[src/rtl/contact_resolve_scheduler.sv]
// rtl/contact_resolve_scheduler.sv - contact FIFO plus read/resolve/write scheduler over a shared body-state memory port
// Optional stats counters under CONTACT_RESOLVE_STATS_EN. Body fields: pos_x[31:0] pos_y[63:32] vel_x[95:64] vel_y[127:96] omega[159:128].
module contact_resolve_scheduler #(
  parameter int N_BODIES   = 16,
  parameter int FIFO_DEPTH = 8,
  parameter int CONTACT_W  = 96,
  parameter int BODY_W     = 256,
  parameter int ID_W       = (N_BODIES > 1) ? $clog2(N_BODIES) : 1
) (
  input  logic                 clk,
  input  logic                 rst,
  input  logic                 contact_valid,
  output logic                 contact_ready,
  input  logic [ID_W-1:0]      contact_id_a,
  input  logic [ID_W-1:0]      contact_id_b,
  input  logic [CONTACT_W-1:0] contact_data,
  output logic                 mem_req,
  input  logic                 mem_gnt,
  output logic                 body_rd_en,
  output logic [ID_W-1:0]      body_rd_id,
  input  logic [BODY_W-1:0]    body_rd_data,
  output logic                 body_wr_en,
  output logic [ID_W-1:0]      body_wr_id,
  output logic [BODY_W-1:0]    body_wr_data,
  output logic [CONTACT_W-1:0] res_contact,
  output logic [BODY_W-1:0]    res_obb1,
  output logic [BODY_W-1:0]    res_obb2,
  input  logic [31:0]          res_imp_x,
  input  logic [31:0]          res_imp_y,
  input  logic [31:0]          res_nudge_x,
  input  logic [31:0]          res_nudge_y,
  input  logic [31:0]          res_rot1,
  input  logic [31:0]          res_rot2,
`ifdef CONTACT_RESOLVE_STATS_EN
  output logic [15:0]          resolved_count,
  output logic [15:0]          dropped_count,
`endif
  output logic                 busy
);

  localparam int PTR_W = (FIFO_DEPTH > 1) ? $clog2(FIFO_DEPTH) : 1;
  localparam int CNT_W = PTR_W + 1;
  localparam logic [CNT_W-1:0] DEPTH_C = CNT_W'(FIFO_DEPTH);
  localparam logic [ID_W:0]    N_LIM   = (ID_W + 1)'(N_BODIES);

  localparam int POS_X = 0;
  localparam int POS_Y = 32;
  localparam int VEL_X = 64;
  localparam int VEL_Y = 96;
  localparam int OMEGA = 128;

  localparam logic [2:0] S_IDLE    = 3'd0;
  localparam logic [2:0] S_RD_A    = 3'd1;
  localparam logic [2:0] S_RD_B    = 3'd2;
  localparam logic [2:0] S_LD_B    = 3'd3;
  localparam logic [2:0] S_RESOLVE = 3'd4;
  localparam logic [2:0] S_WR_A    = 3'd5;
  localparam logic [2:0] S_WR_B    = 3'd6;

  logic [ID_W-1:0]      fifo_a [FIFO_DEPTH];
  logic [ID_W-1:0]      fifo_b [FIFO_DEPTH];
  logic [CONTACT_W-1:0] fifo_d [FIFO_DEPTH];
  logic [PTR_W-1:0]     wr_ptr, rd_ptr;
  logic [CNT_W-1:0]     count;

  logic [2:0]           state, state_nxt;
  logic [ID_W-1:0]      id_a, id_b;
  logic [CONTACT_W-1:0] contact_q;
  logic [BODY_W-1:0]    obb1, obb2;
  logic                 rd_a_done;
  logic [31:0]          imp_x_q, imp_y_q, nudge_x_q, nudge_y_q, rot1_q, rot2_q;
  logic [BODY_W-1:0]    upd_a, upd_b;

  logic [ID_W-1:0]      head_a, head_b;
  logic [CONTACT_W-1:0] head_d;
  logic                 head_ok, fifo_ne, push, pop, take, drop, wr_b_go;

  assign head_a  = fifo_a[rd_ptr];
  assign head_b  = fifo_b[rd_ptr];
  assign head_d  = fifo_d[rd_ptr];
  assign fifo_ne = (count != '0);
  assign head_ok = (head_a != head_b) && ({1'b0, head_a} < N_LIM) && ({1'b0, head_b} < N_LIM);

  assign contact_ready = !rst && (count < DEPTH_C);
  assign push    = contact_valid && contact_ready;
  assign wr_b_go = (state == S_WR_B) && mem_gnt;
  // WR_B only chains into the next contact when the head is resolvable; bad heads are dropped from IDLE
  assign pop     = fifo_ne && ((state == S_IDLE) || (wr_b_go && head_ok));
  assign take    = pop && head_ok;
  assign drop    = pop && !head_ok;

  assign busy        = (state != S_IDLE) || fifo_ne;
  assign mem_req     = (state == S_RD_A) || (state == S_RD_B) || (state == S_WR_A) || (state == S_WR_B);
  assign body_rd_en  = ((state == S_RD_A) || (state == S_RD_B)) && mem_gnt;
  assign body_wr_en  = ((state == S_WR_A) || (state == S_WR_B)) && mem_gnt;
  assign body_rd_id  = !body_rd_en ? '0 : (state == S_RD_A) ? id_a : id_b;
  assign body_wr_id  = !body_wr_en ? '0 : (state == S_WR_A) ? id_a : id_b;
  assign body_wr_data = !body_wr_en ? '0 : (state == S_WR_A) ? upd_a : upd_b;

  assign res_contact = contact_q;
  assign res_obb1    = obb1;
  assign res_obb2    = obb2;

  always_comb begin
    upd_a = obb1;
    upd_a[POS_X +: 32] = obb1[POS_X +: 32] + nudge_x_q;
    upd_a[POS_Y +: 32] = obb1[POS_Y +: 32] + nudge_y_q;
    upd_a[VEL_X +: 32] = obb1[VEL_X +: 32] + imp_x_q;
    upd_a[VEL_Y +: 32] = obb1[VEL_Y +: 32] + imp_y_q;
    upd_a[OMEGA +: 32] = obb1[OMEGA +: 32] + rot1_q;
    upd_b = obb2;
    upd_b[POS_X +: 32] = obb2[POS_X +: 32] - nudge_x_q;
    upd_b[POS_Y +: 32] = obb2[POS_Y +: 32] - nudge_y_q;
    upd_b[VEL_X +: 32] = obb2[VEL_X +: 32] - imp_x_q;
    upd_b[VEL_Y +: 32] = obb2[VEL_Y +: 32] - imp_y_q;
    upd_b[OMEGA +: 32] = obb2[OMEGA +: 32] + rot2_q;
  end

  always_comb begin
    state_nxt = state;
    case (state)
      S_IDLE:    if (take) state_nxt = S_RD_A;
      S_RD_A:    if (mem_gnt) state_nxt = S_RD_B;
      S_RD_B:    if (mem_gnt) state_nxt = S_LD_B;
      S_LD_B:    state_nxt = S_RESOLVE;
      S_RESOLVE: state_nxt = S_WR_A;
      S_WR_A:    if (mem_gnt) state_nxt = S_WR_B;
      S_WR_B:    if (mem_gnt) state_nxt = take ? S_RD_A : S_IDLE;
      default:   state_nxt = S_IDLE;
    endcase
  end

  always_ff @(posedge clk or posedge rst) begin
    if (rst) begin
      state     <= S_IDLE;
      wr_ptr    <= '0;
      rd_ptr    <= '0;
      count     <= '0;
      id_a      <= '0;
      id_b      <= '0;
      contact_q <= '0;
      obb1      <= '0;
      obb2      <= '0;
      rd_a_done <= 1'b0;
      imp_x_q   <= '0;
      imp_y_q   <= '0;
      nudge_x_q <= '0;
      nudge_y_q <= '0;
      rot1_q    <= '0;
      rot2_q    <= '0;
      for (int i = 0; i < FIFO_DEPTH; i++) begin
        fifo_a[i] <= '0;
        fifo_b[i] <= '0;
        fifo_d[i] <= '0;
      end
    end else begin
      state <= state_nxt;
      if (push) begin
        fifo_a[wr_ptr] <= contact_id_a;
        fifo_b[wr_ptr] <= contact_id_b;
        fifo_d[wr_ptr] <= contact_data;
        wr_ptr         <= wr_ptr + 1'b1;
      end
      if (pop) rd_ptr <= rd_ptr + 1'b1;
      case ({push, pop})
        2'b10:   count <= count + 1'b1;
        2'b01:   count <= count - 1'b1;
        default: count <= count;
      endcase
      if (take) begin
        id_a      <= head_a;
        id_b      <= head_b;
        contact_q <= head_d;
      end
      // body A's data returns in the cycle after its granted read, even if RD_B is still waiting for grant
      rd_a_done <= (state == S_RD_A) && mem_gnt;
      if (rd_a_done) obb1 <= body_rd_data;
      if (state == S_LD_B) obb2 <= body_rd_data;
      if (state == S_RESOLVE) begin
        imp_x_q   <= res_imp_x;
        imp_y_q   <= res_imp_y;
        nudge_x_q <= res_nudge_x;
        nudge_y_q <= res_nudge_y;
        rot1_q    <= res_rot1;
        rot2_q    <= res_rot2;
      end
    end
  end

`ifdef CONTACT_RESOLVE_STATS_EN
  always_ff @(posedge clk or posedge rst) begin
    if (rst) begin
      resolved_count <= '0;
      dropped_count  <= '0;
    end else begin
      if (wr_b_go && (resolved_count != 16'hFFFF)) resolved_count <= resolved_count + 1'b1;
      if (drop && (dropped_count != 16'hFFFF))     dropped_count  <= dropped_count + 1'b1;
    end
  end
`endif

endmodule

[config.mk]
export PLATFORM = ihp-sg13g2
export DESIGN_NAME = contact_resolve_scheduler
export DESIGN_NICKNAME = d
export VERILOG_FILES = /design/src/rtl/contact_resolve_scheduler.sv
export SDC_FILE = /design/constraint.sdc
export NUM_CORES = 2
export LEC_CHECK = 0
export BUFFER_PORTS_ARGS = -buffer_cell sg13g2_buf_2
export CELL_PAD_IN_SITES_DETAIL_PLACEMENT = 1
export CELL_PAD_IN_SITES_GLOBAL_PLACEMENT = 1
export CORE_ASPECT_RATIO = 0.9
export CORE_MARGIN = 20
export CORE_UTILIZATION = 47
export CTS_CLUSTER_DIAMETER = 40
export DETAILED_ROUTE_END_ITERATION = 6
export GPL_ROUTABILITY_DRIVEN = 0
export PLACE_DENSITY = 0.9
export SETUP_SLACK_MARGIN = 0.4
export SYNTH_ARGS = -nofsm -noshare
export SYNTH_HDL_FRONTEND = slang
export SYNTH_SLANG_ARGS = --single-unit
export TNS_END_PERCENT = 20
[constraint.sdc]
create_clock -name clk -period 44 [get_ports clk]
set_input_delay 6.6 -clock clk [delete_from_list [all_inputs] [get_ports clk]]
set_output_delay 6.6 -clock clk [all_outputs]
set_load 0.01 [all_outputs]
[ihp-sg13g2_excerpts/config.mk]
# From ihp-sg13g2/config.mk (excerpt)
# The design's config.mk overrides what is set with ?=.
export DONT_USE_CELLS += \
sg13g2_lgcp_1 \
sg13g2_sighold \
sg13g2_slgcp_1 \
sg13g2_dfrbp_2
export MIN_ROUTING_LAYER    ?= Metal2
export MAX_ROUTING_LAYER    ?= Metal5
[ihp-sg13g2_excerpts/tech.lef]
# From ihp-sg13g2/lef/sg13g2_tech.lef (excerpt)
LAYER Metal1
  TYPE ROUTING ;
  DIRECTION HORIZONTAL ;
  PITCH 0.42 ;
  WIDTH 0.16 ;
END Metal1
LAYER Metal2
  TYPE ROUTING ;
  DIRECTION VERTICAL ;
  PITCH 0.48 ;
  WIDTH 0.20 ;
END Metal2
LAYER Metal3
  TYPE ROUTING ;
  DIRECTION HORIZONTAL ;
  PITCH 0.42 ;
  WIDTH 0.20 ;
END Metal3
LAYER Metal4
  TYPE ROUTING ;
  DIRECTION VERTICAL ;
  PITCH 0.48 ;
  WIDTH 0.20 ;
END Metal4
LAYER Metal5
  TYPE ROUTING ;
  DIRECTION HORIZONTAL ;
  PITCH 0.42 ;
  WIDTH 0.20 ;
END Metal5
# From ihp-sg13g2/lef/sg13g2_stdcell.lef (excerpt)
SITE CoreSite
  CLASS CORE ;
  SIZE 0.48 BY 3.78 ;
END CoreSite
[ihp-sg13g2_excerpts/setRC.tcl]
# From ihp-sg13g2/setRC.tcl (excerpt)
# kohm/um and pF/um, for estimates until the routed wires are extracted.
set_layer_rc -layer Metal2 -resistance 2.53519E-03 -capacitance 1.69121E-04
set_layer_rc -layer Metal3 -resistance 1.54329E-03 -capacitance 1.82832E-04
set_layer_rc -layer Metal4 -resistance 6.31424E-04 -capacitance 1.66454E-04
set_layer_rc -layer Metal5 -resistance 6.84051E-04 -capacitance 8.57431E-05
set_wire_rc -signal -resistance 2.07259E-03 -capacitance 1.73072E-04
set_wire_rc -clock -resistance 2.48603E-03 -capacitance 1.44812E-04
[ihp-sg13g2_excerpts/cells.lib]
/* An excerpt, not the whole library; the values are those that the flow read. Cells: for some kinds
   of gate, the type with the most instances after synthesis. Some cells of the worst setup path
   after layout are included. Delay tables are given for some arcs of that path. Where several
   tables fit an arc's edges, the slowest sets its delay; tables that set no delay on this path are
   left out. Other cells, attributes and tables are omitted. */
/* ihp-sg13g2/lib/sg13g2_stdcell_typ_1p20V_25C.lib */
library (sg13g2_stdcell_typ_1p20V_25C) {
  delay_model : table_lookup;
  capacitive_load_unit (1,pf);
  leakage_power_unit : "1pW";
  time_unit : "1ns";
  voltage_unit : "1V";
  nom_temperature : 25;
  nom_voltage : 1.2;
  operating_conditions (sg13g2_stdcell_typ_1p20V_25C) {
    process : 1;
    temperature : 25;
    voltage : 1.2;
  }
  lu_table_template (TIMING_DELAY_7x7ds1) {
    variable_1 : input_net_transition;
    variable_2 : total_output_net_capacitance;
  }
  cell (sg13g2_a21oi_1) {
    area : 9.072;
    pin (Y) {
      direction : "output";
      function : "!((A1*A2)+B1)";
      timing () {
        related_pin : "B1";
        timing_sense : negative_unate;
        timing_type : combinational;
        when : "(A1 * !A2)";
        cell_fall (TIMING_DELAY_7x7ds1) {
          index_1 ("0.0186, 0.0966, 0.174, 0.3294, 0.6408, 1.263, 2.5074");
          index_2 ("0.001, 0.0234, 0.039, 0.0648, 0.108, 0.18, 0.3");
          values ( \
            "0.0222611, 0.0743531, 0.10908, 0.166455, 0.262454, 0.422416, 0.68893", \
            "0.0440485, 0.120523, 0.158282, 0.216673, 0.31273, 0.47274, 0.739557", \
            "0.0556424, 0.155019, 0.199287, 0.263072, 0.361697, 0.521813, 0.78804", \
            "0.0705636, 0.206756, 0.263456, 0.340963, 0.451861, 0.618426, 0.885465", \
            "0.0902977, 0.282609, 0.35997, 0.462048, 0.600134, 0.793414, 1.07854", \
            "0.11463, 0.387467, 0.498386, 0.638619, 0.826027, 1.07259, 1.41312", \
            "0.142128, 0.521548, 0.682962, 0.887897, 1.14802, 1.48885, 1.93339" \
          );
        }
      }
    }
    pin (A1) {
      direction : "input";
      capacitance : 0.00301392;
    }
    pin (A2) {
      direction : "input";
      capacitance : 0.00304949;
    }
    pin (B1) {
      direction : "input";
      capacitance : 0.00287829;
    }
  }
  cell (sg13g2_buf_1) {
    area : 7.2576;
    cell_leakage_power : 110.317;
    pin (X) {
      direction : "output";
      function : "A";
    }
    pin (A) {
      direction : "input";
      capacitance : 0.00226339;
    }
  }
  cell (sg13g2_buf_2) {
    area : 9.072;
    pin (X) {
      direction : "output";
      function : "A";
      timing () {
        related_pin : "A";
        timing_sense : positive_unate;
        timing_type : combinational;
        cell_fall (TIMING_DELAY_7x7ds1) {
          index_1 ("0.0186, 0.0966, 0.174, 0.3294, 0.6408, 1.263, 2.5074");
          index_2 ("0.001, 0.0468, 0.078, 0.1296, 0.216, 0.36, 0.6");
          values ( \
            "0.0610477, 0.122568, 0.157706, 0.215185, 0.311077, 0.470558, 0.736255", \
            "0.0973287, 0.160149, 0.195372, 0.252816, 0.348678, 0.508213, 0.773823", \
            "0.121182, 0.185907, 0.221283, 0.278717, 0.374545, 0.533945, 0.799671", \
            "0.154834, 0.224317, 0.259635, 0.317004, 0.4127, 0.572011, 0.837483", \
            "0.200369, 0.278554, 0.314848, 0.371552, 0.466412, 0.625818, 0.890958", \
            "0.25536, 0.348347, 0.386094, 0.442896, 0.537948, 0.696205, 0.961124", \
            "0.323575, 0.436744, 0.478766, 0.539276, 0.635419, 0.794093, 1.05872" \
          );
        }
      }
    }
    pin (A) {
      direction : "input";
      capacitance : 0.00261926;
    }
  }
  cell (sg13g2_dfrbpq_1) {
    area : 48.9888;
    cell_leakage_power : 510.516;
    pin (Q) {
      direction : "output";
      function : "IQ";
    }
    pin (CLK) {
      direction : "input";
      capacitance : 0.00276968;
    }
    pin (D) {
      direction : "input";
      capacitance : 0.00141962;
    }
    pin (RESET_B) {
      direction : "input";
      capacitance : 0.00508666;
    }
    ff (IQ,IQN) {
      clear : "RESET_B'";
      clocked_on : "CLK";
      next_state : "D";
    }
  }
  cell (sg13g2_mux2_1) {
    area : 18.144;
    cell_leakage_power : 246.339;
    pin (X) {
      direction : "output";
      function : "(!S*A0)+(S*A1)";
    }
    pin (A0) {
      direction : "input";
      capacitance : 0.00278055;
    }
    pin (A1) {
      direction : "input";
      capacitance : 0.00288461;
    }
    pin (S) {
      direction : "input";
      capacitance : 0.00505031;
    }
  }
  cell (sg13g2_nand2_1) {
    area : 7.2576;
    pin (Y) {
      direction : "output";
      function : "!(A*B)";
      timing () {
        related_pin : "B";
        timing_sense : negative_unate;
        timing_type : combinational;
        cell_rise (TIMING_DELAY_7x7ds1) {
          index_1 ("0.0186, 0.0966, 0.174, 0.3294, 0.6408, 1.263, 2.5074");
          index_2 ("0.001, 0.0234, 0.039, 0.0648, 0.108, 0.18, 0.3");
          values ( \
            "0.0264791, 0.090237, 0.133536, 0.204924, 0.324401, 0.523744, 0.855106", \
            "0.0522366, 0.133473, 0.178013, 0.249646, 0.36911, 0.568743, 0.899858", \
            "0.0659379, 0.1681, 0.217453, 0.29175, 0.411651, 0.610547, 0.942475", \
            "0.0840519, 0.222351, 0.284003, 0.369849, 0.497313, 0.699015, 1.03054", \
            "0.106256, 0.301444, 0.384298, 0.495999, 0.649235, 0.869541, 1.20945", \
            "0.131124, 0.403961, 0.522651, 0.673976, 0.877915, 1.15026, 1.53505", \
            "0.154918, 0.530652, 0.699457, 0.919187, 1.20134, 1.57142, 2.06205" \
          );
        }
      }
    }
    pin (A) {
      direction : "input";
      capacitance : 0.00288593;
    }
    pin (B) {
      direction : "input";
      capacitance : 0.00297812;
    }
  }
  cell (sg13g2_nor2_1) {
    area : 7.2576;
    cell_leakage_power : 82.9235;
    pin (Y) {
      direction : "output";
      function : "!(A+B)";
    }
    pin (A) {
      direction : "input";
      capacitance : 0.00304068;
    }
    pin (B) {
      direction : "input";
      capacitance : 0.00291906;
    }
  }
}
# The excerpt's cells in the synthesized netlist
[synth_cells_by_type]
columns = ["cell_type", "count", "total_area_um2"]
rows = [
  ["dfrbpq_1", 1654, 81027.5],
  ["mux2_1", 1542, 27978.0],
  ["buf_1", 931, 6756.8],
  ["nor2_1", 572, 4151.3],
  ["a21oi_1", 540, 4898.9],
  ["nand2_1", 519, 3766.7],
  ["buf_2", 100, 907.2],
  ["types not in the excerpt (29)", 2188, 29540.3],
  ["all cells", 8046, 159026.8],
]

# Slew, load and delay along the final worst setup path
# With extracted wires. A load is pins plus wire; the timer also models wire resistance, so a delay can differ from the table's value at that load.
[layout_path_start]
path_kind = "input-to-output"
input_arrival_ns = 6.6000
[layout_path_arcs]
columns = ["cell_type", "pins", "edges", "input_wire_delay_ns", "input_slew_ns", "load_pF", "arc_delay_ns"]
rows = [
  ["buf_2", "A to X", "fall to fall", 0.0017, 0.0033, 0.0276, 0.0893],
  ["nand2_1", "B to Y", "fall to rise", 0.0003, 0.0535, 0.0140, 0.0795],
  ["nand2b_1", "A_N to Y", "rise to rise", 0.0002, 0.0838, 0.0783, 0.2954],
  ["buf_1", "A to X", "rise to rise", 0.0009, 0.3238, 0.0923, 0.3870],
  ["buf_1", "A to X", "rise to rise", 0.0115, 0.3796, 0.0662, 0.3270],
  ["buf_1", "A to X", "rise to rise", 0.0007, 0.2743, 0.0694, 0.3177],
  ["buf_1", "A to X", "rise to rise", 0.0039, 0.2868, 0.0367, 0.2303],
  ["buf_1", "A to X", "rise to rise", 0.0008, 0.1559, 0.0427, 0.2191],
  ["buf_1", "A to X", "rise to rise", 0.0011, 0.1794, 0.0387, 0.2144],
  ["a21oi_1", "B1 to Y", "rise to fall", 0.0002, 0.1633, 0.0055, 0.0733],
  ["buf_2", "A to X", "fall to fall", 0.0001, 0.0602, 0.0166, 0.1014],
]
[layout_capture]
t_arrival_ns = 8.9559
required_time_ns = 37.4000
slack_ns = 28.4441

==> impl_metrics.csv <==
group,metric,value,unit
final_layout,finalNonFillerCells,9820,
timing,post-route-period-util,35.35,%
yosys,yosys_warnings,1,
final_layout,regArea,0.08103,sq mm
timing,timing.final.crit_period,15.56,ns
final_layout,mostFrequentLayoutCells,"1,654 x dfrbpq_1, 1,542 x mux2_1, 1,432 x buf_2",
routing,postRouteAntennaNets,0,
clocking,hold_buffers,0,
flow_run,drv_cap,0,
pwr,p_leak,9647,nW
timing,fin_hold_ws,0.3062,ns
clocking,clkSlewWorstSetupHoldPaths,0.02,ns
placed_design,pre_cts_slack,28.43,ns
pwr,ir_worst_vdd,1204,uV
hold_path,min_path_type,"flop to flop",
yosys,synth_mux_area_share,22.58,%
timing,tns,0,ns
timing,finalSetupViolCount,0,
global_route,grt_start_max_net_pins,17,
die,die_h,591.8,um
placed_design,dp_cells,9208,
global_route,grt_overflow_total,0,
routing,wire_per_inst,54.86,um
yosys,synth-simple-area-share,9.768,%
clocking,postCtsSetupBuffers,0,
routing,num_vias,76250,
clocking,cts_resized,0,
yosys,yosysSeqAreaShare,50.95,%
setup_path,crit_type,"primary input to primary output",
die,chipWidth,653.2,um
setup_path,cp.arrival,8.96,ns
setup_path,reg2reg_depth,17,
yosys,synth-seq-cells,1654,
setup_path,rr_endpoint,"res_contact[8]",
routing,drcViolationCount,0,
run_status,violations,"max-fanout violations",
timing,max_slew.worst_pin.slew,0.8537,ns
setup_path,startpoint_type,"primary input",
yosys,synth_compound_area_share,6.459,%
routing,via_per_inst,7.765,
yosys,netlist_area,0.1590,sq mm
setup_path,crit_path_end_kind,"primary output",
yosys,synthCells,8046,
clocking,clock_path_buffers,4,
clocking,cts.sinks,1654,
final_layout,final_common_cell,"dfrbpq_1",
setup_path,r2r_start,"rd_ptr[0]",
placed_design,io_buffers,1432,
setup_path,cp-endpoint,"body_wr_data[226]",
die,n_tap_cell,0,
timing,slew_headroom,65.95,%
yosys,synth_xor_area_share,4.418,%
yosys,avgSynthCellArea,19.76,sq um
final_layout,fin_nets,10150,
routing,firstDrtPassIters,5,
final_layout,post_route_cells_drive_above_1_share,20.66,%
final_layout,fillers,19820,
routing,drt_iter0_markers,7060,
placed_design,place_area,0.1695,sq mm
timing,rsz0062_at_grt,"false",
timing,final_hold_viol_count,0,
timing,fmax,64.28,MHz
global_route,grt_pass1_wl,737800,um
placed_design,place.detailed.hpwl,388500,um
setup_path,cp_max_fo,8,
clocking,cts_tree,"built",
yosys,synth_comb_area_leader,"multiplexers",
timing,drv_fanout,1,
clocking,cts_buffers,383,
global_route,antenna_found_initial,25,
clocking,cts-root-buf,"buf_16",
die,ios,1433,
timing,fin_worst_skew,0.01895,ns
final_layout,multi_input_area,0.06873,sq mm
final_layout,final_cell_area,0.1909,sq mm
die,coreArea,0.3360,sq mm
setup_path,r2r_setup_slack,40.14,ns
run_status,status,"finished with violations",
yosys,synth_nets,8602,
setup_path,crit_required,37.40,ns
global_route,grt_use_total,17.02,%
die,die_area,0.3866,sq mm
clocking,htree_levels,6,
die,rows,145,
timing,drv_slew,0,
final_layout,area_growth,20.02,%
pwr,power_density,44.26,mW/mm^2
routing,wl,538700,um
die,initial_core_util,47.34,%
yosys,ys_types,36,
clocking,worstSkewPairLatency,0.46,ns
setup_path,crit_start,"mem_gnt",
global_route,grt_pass1_vias,74500,
timing,setup_slack,28.44,ns
report_power, final:
| group | total [mW] | internal (mW) | switching, mW |
|---|---|---|---|
| Combinational | 3.06 | 1.31 | 1.75 |
| Sequential | 3.24 | 2.77 | 0.469 |
| Clock | 2.15 | 1.49 | 0.648 |
layer usage:
metal / vias to the layer above / GRT usage [%] / wire (um)
Metal3: 4377 / 23.74 / 213000
Metal1: 32350 / - / -
Metal5: - / 0.2283 / 2702
Metal4: 281 / 4.050 / 57830
Metal2: 39240 / 42.06 / 265200
worst min-delay path by stage:
stage,startpoint,end,slack (ns),depth (start not counted)
2_1_floorplan,fifo_d[667],fifo_d[667],0.30,1
3_3_place_gp,res_contact[17],res_contact[17],0.29,2
3_5_place_dp,res_contact[52],res_contact[52],0.29,2
4_1_cts,res_contact[88],res_contact[88],0.31,2
5_1_grt,fifo_d[379],fifo_d[379],0.32,1
6_report,res_contact[88],res_contact[88],0.31,2
registers in the layout, summed over array words and instances, names as in the netlist:
| signal | flops |
|---|---|
| rd_a_done | 1 |
| res_contact | 96 |
| id_b | 4 |
| res_obb2 | 256 |
| res_obb1 | 256 |
| fifo_d | 768 |
| nudge_y_q | 32 |
| imp_x_q | 32 |
| id_a | 4 |
| fifo_b | 32 |
| nudge_x_q | 32 |
| rd_ptr | 3 |
| rot1_q | 32 |
| state | 3 |
| wr_ptr | 3 |
| rot2_q | 32 |
| imp_y_q | 32 |
| fifo_a | 32 |
| count | 4 |
final cells by class:
cell class	count	area share [%]
timing repair buffer	2232	9.848
sequential	1654	42.45
inverter	172	0.4905
clock buffer	469	10.64
clock inverter	135	0.5285
multi-input combinational	5150	36.01
antenna	8	0.02281
stage by stage:
| step | util (%) | total power [mW] |
|---|---|---|
| after floorplan | - | 5.260 |
| after global placement | 50.45 | 5.961 |
| after detailed placement | 50.45 | 6.085 |
| after CTS | 56.80 | 8.347 |
| after global routing | 56.81 | 8.692 |
| final | 56.81 | 8.448 |
Yosys cell counts, drive strengths merged:
library cell | count | area (sq um)
mux4 | 208 | 7925
a221oi | 59 | 856.4
nand2 | 520 | 3778
or4 | 5 | 72.58
nor2b | 187 | 1707
nand4 | 39 | 424.6
xor2 | 135 | 1960
and3 | 17 | 215.9
nor4 | 38 | 446.3
or3 | 29 | 368.3
buf | 1070 | 8330
and4 | 7 | 101.6
nor2 | 578 | 4217
a22oi | 47 | 509.9
nor3 | 104 | 987.0
nand3b | 36 | 457.2
nand3 | 78 | 707.6
mux2 | 1542 | 27980
inv | 172 | 936.2
nand2b | 105 | 952.6
dfrbpq | 1654 | 81030
o21ai | 325 | 2948
xnor2 | 349 | 5066
or2 | 55 | 499.0
a21oi | 556 | 5131
a21o | 65 | 825.6
and2 | 66 | 598.8
critical path: stages:
cell	delay, ns
buf_2	0.09
nand2_1	0.08
nand2b_1	0.30
buf_1	0.39
buf_1	0.33
buf_1	0.32
buf_1	0.23
buf_1	0.22
buf_1	0.21
a21oi_1	0.07
buf_2	0.10
cells by family (layout without fill, tap and decap cells):
kind of cell           count (synthesis)  after routing
AO/OA/AOI/OAI                       1052           1052
XOR/XNOR                             484            484
buffers and inverters               1242           3008
flip-flops                          1654           1654
multiplexers                        1750           1750
other                                  0              8
AND/OR/NAND/NOR                     1864           1864
(Power assumes the default switching activity.)
